Note: the PDK is modified. The flow below ran on ASAP7 with modified .lib files, in which the cells' delays, pin capacitances and power were randomly rescaled. The results are therefore not those of the original ASAP7. The other PDK files (.lef, .gds, wire RC) are unchanged.

--- src/rtl/fetch_unit.sv ---
// rtl/fetch_unit.sv - instruction fetch stage: PC, IR and req/ack fetch FSM
module fetch_unit #(
    parameter int PC_W    = 4,
    parameter int INSTR_W = 8
) (
    input  logic               clk,
    input  logic               rst_n,
    input  logic               hold,
    output logic               imem_req,
    output logic [PC_W-1:0]    imem_addr,
    input  logic               imem_ack,
    input  logic [INSTR_W-1:0] imem_rdata,
    input  logic               jmp_sel,
    output logic [3:0]         opcode,
    output logic [3:0]         imm,
    output logic               exec_valid,
    output logic [PC_W-1:0]    pc
);

    typedef enum logic [1:0] {
        S_FETCH = 2'd0,
        S_WAIT  = 2'd1,
        S_EXEC  = 2'd2
    } state_t;

    state_t               state_q, state_d;
    logic [PC_W-1:0]      pc_q, pc_d;
    logic [INSTR_W-1:0]   ir_q, ir_d;
    logic                 imem_req_q, imem_req_d;
    logic                 exec_valid_q, exec_valid_d;

    logic [PC_W-1:0]      jump_target;
    logic [PC_W-1:0]      pc_inc;

    // The immediate is 4 bits; fit it to the PC width (zero-extend or truncate)
    generate
        if (PC_W > 4) begin : g_tgt_ext
            assign jump_target = {{(PC_W-4){1'b0}}, ir_q[3:0]};
        end else if (PC_W == 4) begin : g_tgt_eq
            assign jump_target = ir_q[3:0];
        end else begin : g_tgt_trunc
            assign jump_target = ir_q[PC_W-1:0];
        end
    endgenerate

    // Sequential PC wraps naturally at 2^PC_W
    assign pc_inc = pc_q + PC_W'(1);

    // Next-state logic: fetch request, IR capture on ack, PC update in EXEC
    always_comb begin
        state_d      = state_q;
        pc_d         = pc_q;
        ir_d         = ir_q;
        imem_req_d   = imem_req_q;
        exec_valid_d = exec_valid_q;
        case (state_q)
            S_FETCH: begin
                exec_valid_d = 1'b0;
                if (!hold) begin
                    imem_req_d = 1'b1;
                    state_d    = S_WAIT;
                end else begin
                    imem_req_d = 1'b0;
                end
            end
            S_WAIT: begin
                // hold is deliberately ignored here: a started fetch always completes
                if (imem_ack) begin
                    ir_d         = imem_rdata;
                    imem_req_d   = 1'b0;
                    exec_valid_d = 1'b1;
                    state_d      = S_EXEC;
                end
            end
            S_EXEC: begin
                pc_d         = jmp_sel ? jump_target : pc_inc;
                exec_valid_d = 1'b0;
                imem_req_d   = 1'b0;
                state_d      = S_FETCH;
            end
            default: begin
                imem_req_d   = 1'b0;
                exec_valid_d = 1'b0;
                state_d      = S_FETCH;
            end
        endcase
    end

    // State and output registers; reset abandons any outstanding request
    always_ff @(posedge clk or negedge rst_n) begin
        if (!rst_n) begin
            state_q      <= S_FETCH;
            pc_q         <= '0;
            ir_q         <= '0;
            imem_req_q   <= 1'b0;
            exec_valid_q <= 1'b0;
        end else begin
            state_q      <= state_d;
            pc_q         <= pc_d;
            ir_q         <= ir_d;
            imem_req_q   <= imem_req_d;
            exec_valid_q <= exec_valid_d;
        end
    end

    assign imem_req   = imem_req_q;
    assign imem_addr  = pc_q;
    assign pc         = pc_q;
    assign opcode     = ir_q[7:4];
    assign imm        = ir_q[3:0];
    assign exec_valid = exec_valid_q;

endmodule

--- config.mk ---
export PLATFORM = asap7
export DESIGN_NAME = fetch_unit
export DESIGN_NICKNAME = d
export VERILOG_FILES = /design/src/rtl/fetch_unit.sv
export SDC_FILE = /design/constraint.sdc
export NUM_CORES = 1
export LEC_CHECK = 0
export ABC_AREA = 1
export BUFFER_PORTS_ARGS = -buffer_cell BUFx2_ASAP7_75t_R
export CORE_MARGIN = 1
export CORE_UTILIZATION = 45
export CORNER = WC
export CTS_CLUSTER_SIZE = 20
export DETAILED_ROUTE_END_ITERATION = 8
export GPL_TIMING_DRIVEN = 0
export PLACE_DENSITY = 0.74
export SYNTH_ARGS = -nofsm -noshare
export SYNTH_HDL_FRONTEND = slang
export SYNTH_SLANG_ARGS = --single-unit
export WC_NLDM_LIB_FILES = /design/modified/asap7sc7p5t_AO_RVT_SS_nldm_211120.lib /design/modified/asap7sc7p5t_INVBUF_RVT_SS_nldm_220122.lib /design/modified/asap7sc7p5t_OA_RVT_SS_nldm_211120.lib /design/modified/asap7sc7p5t_SIMPLE_RVT_SS_nldm_211120.lib /design/modified/asap7sc7p5t_SEQ_RVT_SS_nldm_220123.lib
--- constraint.sdc ---
# times in ps, capacitances in fF
create_clock -name clk -period 416 [get_ports clk]
set_input_delay 62.4 -clock clk [delete_from_list [all_inputs] [get_ports clk]]
set_output_delay 62.4 -clock clk [all_outputs]
set_load 1 [all_outputs]
--- asap7_excerpts/config.mk ---
# Excerpt of asap7/config.mk
# The design's config.mk overrides what is set with ?=.
export DONT_USE_CELLS          = *x1p*_ASAP7* *xp*_ASAP7*
export DONT_USE_CELLS          += SDF* ICG*
export IO_PLACER_H             ?= M4
export IO_PLACER_V             ?= M5
export MIN_ROUTING_LAYER       ?= M2
export MIN_CLK_ROUTING_LAYER   ?= M4
export MAX_ROUTING_LAYER       ?= M7
--- asap7_excerpts/tech.lef ---
# Excerpt of asap7/lef/asap7_tech_1x_201209.lef
LAYER M1
  TYPE ROUTING ;
  DIRECTION VERTICAL ;
  PITCH 0.036 ;
  WIDTH 0.018 ;
END M1
LAYER M2
  TYPE ROUTING ;
  DIRECTION HORIZONTAL ;
  WIDTH 0.018 ;
  PITCH 0.045 0.036 ;
END M2
LAYER M3
  TYPE ROUTING ;
  DIRECTION VERTICAL ;
  PITCH 0.036 ;
  WIDTH 0.018 ;
END M3
LAYER M4
  TYPE ROUTING ;
  DIRECTION HORIZONTAL ;
  PITCH 0.048 ;
  WIDTH 0.024 ;
END M4
LAYER M5
  TYPE ROUTING ;
  DIRECTION VERTICAL ;
  PITCH 0.048 ;
  WIDTH 0.024 ;
END M5
LAYER M6
  TYPE ROUTING ;
  DIRECTION HORIZONTAL ;
  PITCH 0.064 ;
  WIDTH 0.032 ;
END M6
LAYER M7
  TYPE ROUTING ;
  DIRECTION VERTICAL ;
  PITCH 0.064 ;
  WIDTH 0.032 ;
  TYPE ROUTING ;
  DIRECTION VERTICAL ;
END M7
# Excerpt of asap7/lef/asap7sc7p5t_28_R_1x_220121a.lef
SITE asap7sc7p5t
  CLASS CORE ;
  SIZE 0.054 BY 0.270 ;
END asap7sc7p5t
--- asap7_excerpts/setRC.tcl ---
# Excerpt of asap7/setRC.tcl
# Resistance in kohm and capacitance in fF, per um of wire. Final timing uses extracted values instead.
set_layer_rc -layer M2 -resistance 4.62311E-02 -capacitance 1.84542E-01
set_layer_rc -layer M3 -resistance 3.63251E-02 -capacitance 1.53955E-01
set_layer_rc -layer M4 -resistance 2.03083E-02 -capacitance 1.89434E-01
set_layer_rc -layer M5 -resistance 1.93005E-02 -capacitance 1.71593E-01
set_layer_rc -layer M6 -resistance 1.18619E-02 -capacitance 1.76146E-01
set_layer_rc -layer M7 -resistance 1.25311E-02 -capacitance 1.47030E-01
set_wire_rc -signal -resistance 3.23151E-02 -capacitance 1.73323E-01
set_wire_rc -clock -resistance 5.13971E-02 -capacitance 1.44549E-01
--- asap7_excerpts/modified/cells.lib ---
/* modified .lib (not the original values) */
/* Excerpt of the modified library that the flow read. Cells: for some kinds of gate, the type with
   the most total area after synthesis of run 1. Some cells of the worst setup path after layout of
   run 1 are included. Some of that path's arcs have their delay table, with only the index points
   near the path's slews and loads. The other tables are samples, cut to their first index points.
   All files have the units and conditions of the first. Everything else is left out. */
/* /design/modified/asap7sc7p5t_AO_RVT_SS_nldm_211120.lib (modified) */
library (asap7sc7p5t_AO_RVT_SS_nldm_211120) {
  delay_model : table_lookup;
  capacitive_load_unit (1,ff);
  leakage_power_unit : "1pW";
  time_unit : "1ps";
  voltage_unit : "1V";
  input_threshold_pct_fall : 50;
  input_threshold_pct_rise : 50;
  nom_voltage : 0.63;
  output_threshold_pct_fall : 50;
  output_threshold_pct_rise : 50;
  slew_lower_threshold_pct_fall : 10;
  slew_lower_threshold_pct_rise : 10;
  slew_upper_threshold_pct_fall : 90;
  slew_upper_threshold_pct_rise : 90;
  lu_table_template (delay_template_7x7_x1) {
    variable_1 : input_net_transition;
    variable_2 : total_output_net_capacitance;
  }
  cell (AOI21x1_ASAP7_75t_R) {
    area : 0.11664;
    leakage_power () {
      value : 958.648;
    }
    pin (Y) {
      direction : output;
      function : "(!A1 * !B) + (!A2 * !B)";
      timing () {
        related_pin : "A1";
        timing_sense : negative_unate;
        timing_type : combinational;
        cell_rise (delay_template_7x7_x1) {
          index_1 ("5, 10");
          index_2 ("0.36, 0.72, 1.44");
          values ( \
            "11.4423, 13.7776, 18.274", \
            "12.5717, 14.924, 19.4855" \
          );
        }
      }
    }
    pin (A1) {
      direction : input;
      capacitance : 0.761793;
    }
    pin (A2) {
      direction : input;
      capacitance : 0.65516;
    }
    pin (B) {
      direction : input;
      capacitance : 0.789099;
    }
  }
}
/* /design/modified/asap7sc7p5t_INVBUF_RVT_SS_nldm_220122.lib (modified) */
library (asap7sc7p5t_INVBUF_RVT_SS_nldm_211120) {
  lu_table_template (delay_template_7x7_x1) {
    variable_1 : input_net_transition;
    variable_2 : total_output_net_capacitance;
  }
  cell (BUFx2_ASAP7_75t_R) {
    area : 0.0729;
    leakage_power () {
      value : 1093.82;
    }
    pin (Y) {
      direction : output;
      function : "A";
      timing () {
        related_pin : "A";
        timing_sense : positive_unate;
        timing_type : combinational;
        cell_rise (delay_template_7x7_x1) {
          index_1 ("10, 20, 40, 80");
          index_2 ("1.44, 2.88, 5.76");
          values ( \
            "24.1999, 29.0956, 37.8919", \
            "27.5052, 32.3568, 41.2527", \
            "33.7658, 38.6362, 47.5404", \
            "43.142, 48.1496, 57.1705" \
          );
        }
      }
    }
    pin (A) {
      direction : input;
      capacitance : 0.390005;
    }
  }
  cell (INVx1_ASAP7_75t_R) {
    area : 0.04374;
    leakage_power () {
      value : 685.943;
    }
    pin (Y) {
      direction : output;
      function : "!A";
    }
    pin (A) {
      direction : input;
      capacitance : 0.480376;
    }
  }
  cell (INVx2_ASAP7_75t_R) {
    area : 0.05832;
    pin (Y) {
      direction : output;
      function : "!A";
      timing () {
        related_pin : "A";
        timing_sense : negative_unate;
        timing_type : combinational;
        cell_rise (delay_template_7x7_x1) {
          index_1 ("80, 160");
          index_2 ("1.44, 2.88");
          values ( \
            "41.6415, 57.5038", \
            "54.5076, 76.0964" \
          );
        }
      }
    }
    pin (A) {
      direction : input;
      capacitance : 0.920769;
    }
  }
}
/* /design/modified/asap7sc7p5t_OA_RVT_SS_nldm_211120.lib (modified) */
library (asap7sc7p5t_OA_RVT_SS_nldm_211120) {
  lu_table_template (delay_template_7x7_x1) {
    variable_1 : input_net_transition;
    variable_2 : total_output_net_capacitance;
  }
  power_lut_template (power_template_7x7_x1) {
    variable_1 : input_transition_time;
    variable_2 : total_output_net_capacitance;
  }
  cell (OAI21x1_ASAP7_75t_R) {
    area : 0.11664;
    leakage_power () {
      value : 1546.46;
    }
    pin (Y) {
      direction : output;
      function : "(!A1 * !A2) + (!B)";
      timing () {
        related_pin : "A1";
        timing_sense : negative_unate;
        timing_type : combinational;
        cell_rise (delay_template_7x7_x1) {
          index_1 ("5, 10");
          index_2 ("0.72, 1.44");
          values ( \
            "15.1121, 19.7883", \
            "16.5229, 21.1769" \
          );
        }
      }
      internal_power () {
        related_pin : "B";
        when : "(!A1 * A2)";
        rise_power (power_template_7x7_x1) {
          index_1 ("5, 10");
          index_2 ("0.72, 1.44, 2.88");
          values ( \
            "0.231679, 0.234577, 0.237121", \
            "0.227561, 0.230453, 0.234554" \
          );
        }
      }
    }
    pin (A1) {
      direction : input;
      capacitance : 0.719768;
    }
    pin (A2) {
      direction : input;
      capacitance : 0.612057;
    }
    pin (B) {
      direction : input;
      capacitance : 0.817292;
    }
  }
}
/* /design/modified/asap7sc7p5t_SIMPLE_RVT_SS_nldm_211120.lib (modified) */
library (asap7sc7p5t_SIMPLE_RVT_SS_nldm_211120) {
  lu_table_template (delay_template_7x7_x1) {
    variable_1 : input_net_transition;
    variable_2 : total_output_net_capacitance;
  }
  power_lut_template (power_template_7x7_x1) {
    variable_1 : input_transition_time;
    variable_2 : total_output_net_capacitance;
  }
  cell (AND3x1_ASAP7_75t_R) {
    area : 0.08748;
    leakage_power () {
      value : 723.744;
    }
    pin (Y) {
      direction : output;
      function : "(A * B * C)";
      timing () {
        related_pin : "A";
        timing_sense : positive_unate;
        timing_type : combinational;
        cell_rise (delay_template_7x7_x1) {
          index_1 ("5, 10");
          index_2 ("0.72, 1.44, 2.88");
          values ( \
            "31.0685, 36.7203, 46.5253", \
            "32.2412, 37.8597, 47.6928" \
          );
        }
      }
    }
    pin (A) {
      direction : input;
      capacitance : 0.395041;
    }
    pin (B) {
      direction : input;
      capacitance : 0.368016;
    }
    pin (C) {
      direction : input;
      capacitance : 0.367447;
    }
  }
  cell (NAND2x1_ASAP7_75t_R) {
    area : 0.08748;
    leakage_power () {
      value : 754.726;
    }
    pin (Y) {
      direction : output;
      function : "(!A) + (!B)";
      timing () {
        related_pin : "A";
        timing_sense : negative_unate;
        timing_type : combinational;
        cell_rise (delay_template_7x7_x1) {
          index_1 ("5, 10, 20");
          index_2 ("0.72, 1.44, 2.88");
          values ( \
            "19.3231, 25.4502, 37.4463", \
            "21.4456, 27.6253, 39.6712", \
            "26.0124, 32.1546, 44.2008" \
          );
        }
      }
      internal_power () {
        related_pin : "B";
        rise_power (power_template_7x7_x1) {
          index_1 ("5, 10");
          index_2 ("0.72, 1.44");
          values ( \
            "0.109932, 0.113371", \
            "0.105417, 0.109723" \
          );
        }
      }
    }
    pin (A) {
      direction : input;
      capacitance : 0.758417;
    }
    pin (B) {
      direction : input;
      capacitance : 0.758044;
    }
  }
  cell (NOR2x1_ASAP7_75t_R) {
    area : 0.08748;
    leakage_power () {
      value : 1000.87;
    }
    pin (Y) {
      direction : output;
      function : "(!A * !B)";
      timing () {
        related_pin : "A";
        timing_sense : negative_unate;
        timing_type : combinational;
        cell_rise (delay_template_7x7_x1) {
          index_1 ("5, 10");
          index_2 ("0.72, 1.44");
          values ( \
            "21.3354, 28.45", \
            "23.8325, 30.9999" \
          );
        }
      }
    }
    pin (A) {
      direction : input;
      capacitance : 0.959009;
    }
    pin (B) {
      direction : input;
      capacitance : 0.974767;
    }
  }
  cell (OR2x2_ASAP7_75t_R) {
    area : 0.08748;
    leakage_power () {
      value : 1387.4;
    }
    pin (Y) {
      direction : output;
      function : "(A) + (B)";
      timing () {
        related_pin : "A";
        timing_sense : positive_unate;
        timing_type : combinational;
        cell_rise (delay_template_7x7_x1) {
          index_1 ("5, 10, 20");
          index_2 ("1.44, 2.88");
          values ( \
            "33.1309, 39.87", \
            "35.5225, 42.2553", \
            "40.0541, 46.7695" \
          );
        }
      }
    }
    pin (A) {
      direction : input;
      capacitance : 0.335854;
    }
    pin (B) {
      direction : input;
      capacitance : 0.345643;
    }
  }
  cell (TIEHIx1_ASAP7_75t_R) {
    area : 0.04374;
    leakage_power () {
      value : 0.767394;
    }
    pin (H) {
      direction : output;
      function : "1";
    }
  }
}
/* /design/modified/asap7sc7p5t_SEQ_RVT_SS_nldm_220123.lib (modified) */
library (asap7sc7p5t_SEQ_RVT_SS_nldm_220123) {
  lu_table_template (delay_template_7x7) {
    variable_1 : input_net_transition;
    variable_2 : total_output_net_capacitance;
  }
  power_lut_template (passive_power_template_7x1) {
    variable_1 : input_transition_time;
  }
  cell (DFFASRHQNx1_ASAP7_75t_R) {
    area : 0.37908;
    leakage_power () {
      value : 3844.21;
    }
    pin (QN) {
      direction : output;
      function : "IQN";
      timing () {
        related_pin : "CLK";
        timing_sense : non_unate;
        timing_type : rising_edge;
        cell_fall (delay_template_7x7) {
          index_1 ("20, 40, 80");
          index_2 ("0.72, 1.44, 2.88");
          values ( \
            "142.559, 158.081, 181.659", \
            "154.022, 169.542, 193.136", \
            "172.308, 187.889, 211.484" \
          );
        }
      }
    }
    pin (CLK) {
      direction : input;
      capacitance : 0.325487;
      internal_power () {
        when : "(!D * !RESETN * !SETN * !QN)";
        rise_power (passive_power_template_7x1) {
          index_1 ("5, 10");
          values ( \
            "0.108257, 0.107455" \
          );
        }
      }
    }
    pin (D) {
      direction : input;
      capacitance : 0.395858;
    }
    pin (RESETN) {
      direction : input;
      capacitance : 0.528019;
    }
    pin (SETN) {
      direction : input;
      capacitance : 0.769807;
    }
    ff (IQN,IQNN) {
      clear : "!SETN";
      clocked_on : "CLK";
      next_state : "!D";
      preset : "!RESETN";
    }
  }
}
Results with the modified .lib:
# The excerpt's cells in the synthesized netlist of run 1
# synth_cell_usage
cell_type	count	total_area_um2
DFFASRHQNx1	16	6.065
OAI21x1	11	1.283
NAND2x1	11	0.962
AOI21x1	5	0.583
INVx1	13	0.569
BUFx2	7	0.510
AND3x1	4	0.350
INVx2	5	0.292
NOR2x1	2	0.175
OR2x2	1	0.087
TIEHIx1	1	0.044
other types (11)	16	1.895
all cells	92	12.816

# Worst setup path after layout of run 1, arc by arc
# Loads are pin plus wire capacitance. Wire resistance can move a delay away from a plain table lookup.
# layout_path_start
path_type	reg-to-output
launch_clock_arrival_ps	53.7
# layout_path_arcs
cell_type	arc	edges	input_wire_delay_ps	input_transition_ps	output_load_fF	arc_delay_ps
DFFASRHQNx1	CLK->QN	rise->fall	0.0	33.1	1.91	173.3
INVx2	A->Y	fall->rise	0.1	83.9	1.95	47.9
BUFx2	A->Y	rise->rise	0.1	59.4	0.49	35.1
BUFx2	A->Y	rise->rise	0.0	11.1	1.16	23.6
# layout_path_end
arrival_ps	333.9
t_required_ps	353.6
slack_ps	19.7

Results with the modified .lib:
==> reports/metrics.csv, run 1 <==
metric,value,unit
delay of the slowest critical-path stage,173,ps
worst-skew pair later-pin latency,54,ps
largest net degree at the start of global routing,17,
number of fill cells,166,
Reg power frac,30.3,%
nets,159,
die span in x,7.34,um
Mapped Area,12.8,um^2
"most used cell, CP",BUFx2,
ANT cells,0,
WL M4,24,um
Crit-path slowest cell,DFFASRHQNx1,
Area growth syn-to-layout,37.9,%
"Seq/Total Area, Yosys",47.3,%
kind of end point of the critical path,output pin,
worst min path class,in2async,
Port Buffers,29,
CTS tree,built,
post-synthesis cell count,92,
GRT Overall Usage,5.35,%
"most common cell after layout, fill and taps aside",BUFx2,
clock-pin transition on the worst setup and hold timing paths,34,ps
area of the multi-input gates,4.65,um^2
path type of the worst setup path,reg2out,
setup TNS,0,ps
YS warnings,1,
vias in the first global route,855,
initial drt markers,2,
row count,19,
Switching Share,44.3,%
Fin Clk Skew,2.66,ps
Synth top area share,47.3,%
first-pass GRT wire length,354,um
RSZ-0062 raised after global routing,no,
max_slew headroom,68.3,%
final antenna-violating net count,0,
clock power share,13.0,%
area of the core,27.1,um^2
register bit total from synthesis,16,
io pins,31,
DR vias,881,
total grt overflow,0,
fin. max-slew vios,0,
first-pass iteration count of the detailed router,2,
Tightest Pin Transition,101,ps
most frequent cells in the layout,"41 x BUFx2, 16 x DFFASRHQNx1, 16 x TIEHIx1",
VDD IR max,3810,uV
CP arrival,334,ps
leakage power,125,nW
Remaining DRCs,0,
cell family with most CP delay,flip-flops,
clk buf depth,2,
total wire length,205,um
Power Density,7080,mW/mm^2
reg2reg end,imem_addr[2],
CP Max Fanout,4,
critical-path cell list,"INVx2, BUFx2, BUFx2",
"Data required, critical path",354,ps
CTS sink count,16,
Vias/cell,4.81,
Die H,7.34,um
gpl congestion,0.493,
Crit path buffers/inverters,3,
R2R Setup Slk,29,ps
WP depth,3,
Max Freq,2520,MHz
CP startpoint kind,register,
total power,0.000125,W
synth top area cells,"DFFASRHQNx1 47%, OAI21x1 10%, NAND2x1 7.5%, AOI21x1 4.6%, INVx1 4.4%",
Root Driver,BUFx2,
Logic pwr share,56.7,%
average size of a mapped cell,0.139,um^2
die area,53.8,um^2
initial core utilization,47.2,%
H-tree depth,1,
crit path time final,396,ps
M2 WL,71,um
Num CTS Buffers,3,
Routed M3 length,95,um
DR WL/cell,1.12,um
CP Launch Point,imem_addr[0],
count of cell types in the netlist,22,
hpwl dp,166,um
cell taking the most area after synthesis,DFFASRHQNx1,
Final Cycle Share,95.3,%
Worst Setup EP,pc[0],
worst r2r src,state_q[1],
share of cells above drive strength 1,42.8,%
Sequential cell area,6.07,um^2
Reg2Reg Depth,5,
count of final setup violators,0,
final hold violations,0,
Pint,0.0000696,W
Psw,0.0000555,W
status,"complete, no violations",
max_cap viols,0,
sequential cells by signal, indices dropped and copies added (netlist names):
| signal | count |
|---|---|
| ir_q | 8 |
| imem_req | 1 |
| imem_addr | 4 |
| state_q | 2 |
| exec_valid | 1 |
metal layers:
layer | up-vias | part of all wire (%) | GRT usage, %
M6 | 0 | 0 | 0
M5 | 0 | 6.8 | 2.88
M3 | 42 | 46 | 9.43
M7 | - | 0 | 0
M1 | 361 | - | -
M4 | 17 | 12 | 3.54
M2 | 461 | 35 | 10.9
power groups by stage:
stage,clock network (W),logic [W],registers (W)
2_1_floorplan,0,0.0000454,0.0000390
3_3_place_gp,0,0.0000641,0.0000403
3_5_place_dp,0,0.0000651,0.0000407
4_1_cts,0.0000167,0.0000680,0.0000396
5_1_grt,0.0000179,0.0000771,0.0000391
6_report,0.0000163,0.0000709,0.0000379
final cells by class:
cell class / instances / share of cell area [%]
flip-flops and latches: 16 / 34.3
clock buffers: 4 / 2.23
tie cells: 16 / 3.96
repair buffers: 34 / 15.3
plain buffers: 10 / 5.86
multi-input cells: 45 / 26.3
well taps: 38 / 6.27
inverters: 20 / 5.78
worst min-delay path by stage:
stage | to | start | slack (ps)
2_1_floorplan | exec_valid | rst_n | 16
3_3_place_gp | imem_req | rst_n | 50
3_5_place_dp | imem_req | rst_n | 50
4_1_cts | imem_req | rst_n | 12
5_1_grt | imem_addr[1] | rst_n | 10
6_report | imem_addr[3] | rst_n | 12
tightest hold or removal path, delay by kind of cell:
family	cells	cell delay, ps
buffers and inverters	3	84
what timing repair did:
| action | 4_1_cts | 5_1_grt |
|---|---|---|
| hold endpoints to repair | 16 | 0 |
| hold buffers | 2 | 0 |
| endpoints found under the setup margin | 1 | 2 |
| resized for setup | 0 | 0 |
| setup buffers | 1 | 2 |
synthesized netlist by cell type, drive strengths merged:
| cell | number |
|---|---|
| DFFASRHQN | 16 |
| OR2 | 1 |
| INV | 20 |
| AOI22 | 1 |
| AOI21 | 5 |
| NAND2 | 13 |
| TIEHI | 1 |
| OAI21 | 11 |
| OA21 | 1 |
| NOR2 | 2 |
| AND3 | 4 |
| AO21 | 4 |
| BUF | 10 |
| AND2 | 3 |
per-stage QoR:
step	instance area (um^2)	setup slack, ps	instances	utilization [%]	hold slack (ps)
after floorplan	13.5	25.2	107	-	15.5
after global placement	16.7	10.5	174	61.5	50.4
after detailed placement	16.7	9.38	174	61.5	50.4
after CTS	17.4	1.78	181	64.0	12.3
after global routing	17.7	0.00952	183	65.1	9.58
final	17.7	19.7	183	65.1	12.4
cells by family after synthesis:
kind of cell           Yosys count  share of synthesized area [%]
AOI/OAI and AO/OA               22                           19.2
buffers and inverters           30                           16.0
DFF                             16                           47.3
other                            1                          0.341
and+or+nand+nor                 23                           17.1
No activity file was read; power rests on OpenSTA's default activity.
==> run 2, diff against run 1 <==
- CELL_PAD_IN_SITES_DETAIL_PLACEMENT: not set -> 1
- CELL_PAD_IN_SITES_GLOBAL_PLACEMENT: not set -> 1
- CORE_UTILIZATION: 45 -> 39
- PLACE_DENSITY: 0.74 -> 0.81
- RECOVER_POWER: not set -> 25
Results with the modified .lib:
==> reports/metrics.csv, run 2 (synthesized netlist as in run 1, its figures left out) <==
metric,value,unit
vias in the first global route,957,
first-pass iteration count of the detailed router,2,
first-pass GRT wire length,409,um
worst hold start,imem_rdata[4],
worst-skew pair later-pin latency,53,ps
DR WL/cell,1.30,um
Root Driver,BUFx2,
CP Max Fanout,4,
M2 WL,76,um
RSZ-0062 raised after global routing,no,
setup TNS,0,ps
ANT cells,0,
worst hold stages,3,
Routed M3 length,124,um
kind of end point of the critical path,output pin,
worst r2r src,state_q[1],
cts repair resizes,0,
CTS tree,built,
Port Buffers,29,
clock-pin transition on the worst setup and hold timing paths,32,ps
die area,59.8,um^2
DR vias,882,
total grt overflow,0,
max_slew headroom,68.0,%
row count,20,
Worst Hold End,ir_q[4],
initial drt markers,2,
die span in x,7.73,um
path type of the worst setup path,reg2out,
total power,0.000122,W
status,"complete, no violations",
Max Freq,2520,MHz
CTS sink count,16,
total wire length,240,um
Tightest Pin Transition,102,ps
worst min path class,in2reg,
crit path time final,397,ps
Num CTS Buffers,3,
io pins,31,
H-tree depth,1,
fin. max-slew vios,0,
initial core utilization,41.9,%
VDD IR max,3590,uV
most flop-heavy register,ir_q,
final antenna-violating net count,0,
"Data required, critical path",354,ps
Fin Clk Skew,3.21,ps
CP Launch Point,imem_addr[0],
leakage power,123,nW
grt M2 use,9.85,%
Reg2Reg Depth,4,
CP startpoint kind,register,
Area growth syn-to-layout,37.0,%
gpl congestion,0.495,
nets,159,
Power Density,6940,mW/mm^2
Remaining DRCs,0,
GRT Overall Usage,5.43,%
count of final setup violators,0,
Die H,7.73,um
area of the core,30.6,um^2
share of cells above drive strength 1,42.4,%
hpwl dp,201,um
WL M4,24,um
R2R Setup Slk,27,ps
Final Cycle Share,95.3,%
Vias/cell,4.79,
dpl cell area,16.8,um^2
CP arrival,334,ps
clk buf depth,2,
max reg flops,8,
max_cap viols,0,
"final std cell area, no fill",17.6,um^2
reg2reg end,imem_addr[0],
M4 usage in global routing,2.59,%
"most common cell after layout, fill and taps aside",BUFx2,
GRT Max-Usage Layer,M3,
global routing usage on M3,11.4,%
final hold violations,0,
most frequent cells in the layout,"41 x BUFx2, 16 x DFFASRHQNx1, 16 x TIEHIx1",
largest net degree at the start of global routing,17,
## run 2: cell count changes in the layout (fill, tap and decap cells not counted)
cell	delta
BUFx8	-1
## run 2: metrics by stage
step	instances	util (%)	setup WS, ps	hold WS, ps
2_1_floorplan	107	-	25.2	15.5
3_3_place_gp	176	54.7	9.49	50.0
3_5_place_dp	176	54.7	7.13	50.5
4_1_cts	182	56.4	5.37	15.9
5_1_grt	184	57.3	1.56	11.3
6_report	184	57.3	19.3	16.1
## run 2: worst max-delay path by stage
stage               to  slack [ps]  cells past startpoint
6_report         pc[0]          19                      3
4_1_cts        ir_q[4]           5                      6
3_3_place_gp   ir_q[4]           9                      6
2_1_floorplan  ir_q[4]          25                      6
3_5_place_dp   ir_q[4]           7                      6
5_1_grt          pc[0]           2                      3
## run 2: per-layer routing
metal,vias up,part of all wire [%]
M5,0,5.8
M1,360,-
M3,38,52
M4,14,10
M7,-,0
M6,0,0
M2,470,32
## run 2: area by class of cell
type	count	area, um^2
timing repair buffer	34	2.70
sequential	16	6.07
inverter	20	1.02
multi-input combinational	45	4.65
tie	16	0.700
tap	40	1.17
clock buffer	3	0.219
buffer	10	1.04
fill	260	13.1
## run 2: report_power, final
part / internal, W / switching (W)
logic: 0.0000330 / 0.0000384
clock network: 0.00000348 / 0.00000827
registers: 0.0000293 / 0.00000913
## run 2: what timing repair did
item                       CTS  global route
setup endpoints to repair    1             4
hold buffers                 2             0
hold endpoints to repair    16             0
setup buffers                1             2
## run 2: critical path: stages (launching register included)
cell and delay (ps):
DFFASRHQNx1 173, INVx2 49, BUFx2 35, BUFx2 24
==> run 3, diff against run 2 <==
- clock period: 416 -> 440 ps (I/O delays scaled with it)
Results with the modified .lib:
==> reports/metrics.csv, run 3 (synthesized netlist as in run 1, its figures left out) <==
metric,value,unit
most frequent cells in the layout,"42 x BUFx2, 16 x DFFASRHQNx1, 16 x TIEHIx1",
Reg power frac,33.3,%
final antenna-violating net count,0,
Power Density,6490,mW/mm^2
CP Launch Point,imem_addr[1],
Area growth syn-to-layout,35.3,%
GRT Overall Usage,5.46,%
path type of the worst setup path,reg2out,
hold slack final,13.0,ps
Crit path buffers/inverters,3,
total grt overflow,0,
final cell count without fillers,183,
clock-pin transition on the worst setup and hold timing paths,30,ps
vias in the first global route,957,
H-tree depth,1,
Reg2Reg Depth,6,
final hold violations,0,
reg2reg end,ir_q[4],
"most common cell after layout, fill and taps aside",BUFx2,
io pins,31,
clk buf depth,2,
first-pass GRT wire length,409,um
Psw,0.0000521,W
CTS sink count,16,
max_cap viols,0,
Max Freq,2420,MHz
DR vias,888,
Fin Clk Skew,3.17,ps
Vias/cell,4.85,
Num CTS Buffers,3,
first-pass iteration count of the detailed router,2,
fin. max-slew vios,0,
gpl congestion,0.495,
worst r2r src,state_q[0],
Root Driver,BUFx2,
Die H,7.73,um
count of final setup violators,0,
final setup margin,27.5,ps
Port Buffers,29,
delay of the slowest critical-path stage,185,ps
most flop-heavy register,ir_q,
CTS tree,built,
placed instance count,176,
setup TNS,0,ps
CP arrival,347,ps
CP Max Fanout,4,
cell family with most CP delay,flip-flops,
area of the core,30.6,um^2
number of fill cells,257,
worst-skew pair later-pin latency,53,ps
initial drt markers,2,
"most used cell, CP",BUFx2,
Remaining DRCs,0,
largest net degree at the start of global routing,14,
critical-path cell list,"INVx2, BUFx2, BUFx2",
initial core utilization,41.9,%
VDD IR max,3370,uV
Crit-path slowest cell,DFFASRHQNx1,
die span in x,7.73,um
status,"complete, no violations",
max reg flops,8,
DR WL/cell,1.33,um
max_slew headroom,64.0,%
Post-Place Worst Slack,31.1,ps
RSZ-0062 raised after global routing,no,
crit path time final,413,ps
hpwl dp,201,um
R2R Setup Slk,31,ps
Pint,0.0000602,W
Tightest Pin Transition,115,ps
clock power share,9.8,%
Switching Share,46.4,%
die area,59.8,um^2
row count,20,
worst min path class,in2async,
share of cells above drive strength 1,42.0,%
total wire length,243,um
leakage power,120,nW
Final Cycle Share,93.8,%
ANT cells,0,
CP startpoint kind,register,
Logic pwr share,56.9,%
kind of end point of the critical path,output pin,
"Data required, critical path",374,ps
nets,158,
run 3: power groups by stage:
stage | Clock (W) | Sequential (W) | Combinational (W)
finish | 0.0000111 | 0.0000374 | 0.0000640
detailed placement | 0 | 0.0000386 | 0.0000628
CTS | 0.0000115 | 0.0000381 | 0.0000633
floorplan | 0 | 0.0000369 | 0.0000429
global placement | 0 | 0.0000381 | 0.0000609
global route | 0.0000126 | 0.0000385 | 0.0000699
run 3: worst max path at each step:
| stage | to | depth (start not counted) |
|---|---|---|
| 2_1_floorplan | ir_q[4] | 6 |
| 3_3_place_gp | ir_q[4] | 6 |
| 3_5_place_dp | ir_q[4] | 6 |
| 4_1_cts | pc[0] | 3 |
| 5_1_grt | pc[1] | 3 |
| 6_report | pc[1] | 3 |
run 3: worst register-to-register path, stage delays in order, from the launching register on:
cell         delay (ps)
DFFASRHQNx1         192
INVx2                40
AND3x1               45
BUFx6f               31
BUFx12f              29
NAND2x2              15
OAI21x1              10
run 3: layout make-up:
cell class,instances,area [um^2],area share (%)
flip-flops and latches,16,6.07,35.0
well taps,40,1.17,6.73
inverters,20,1.02,5.89
plain buffers,10,1.04,5.97
tie cells,16,0.700,4.04
clock buffers,3,0.219,1.26
multi-input cells,45,4.65,26.8
repair buffers,33,2.48,14.3
run 3: metal layers:
| layer | global-route usage, % | wire length [um] | share of wire, % | vias to the layer above |
|---|---|---|---|---|
| M1 | - | - | - | 358 |
| M2 | 9.92 | 81 | 33 | 483 |
| M6 | 0 | 0 | 0 | 0 |
| M7 | 0 | 0 | 0 | - |
| M5 | 2.72 | 14 | 5.8 | 0 |
| M3 | 11.5 | 126 | 52 | 33 |
| M4 | 2.59 | 22 | 9.1 | 14 |
run 3: per-stage QoR:
step | utilization [%] | cell area [um^2] | total power [W]
4_1_cts | 56.1 | 17.2 | 0.000113
6_report | 56.6 | 17.3 | 0.000112
3_5_place_dp | 54.7 | 16.8 | 0.000101
3_3_place_gp | 54.7 | 16.8 | 0.0000990
5_1_grt | 56.6 | 17.3 | 0.000121
2_1_floorplan | - | 13.5 | 0.0000798
run 3: repair_timing:
action                                  CTS  global route
setup buffers                             0             1
endpoints found under the hold margin    16             0
hold buffers                              3             0
resized for setup                         0             0
endpoints found under the setup margin    0             1
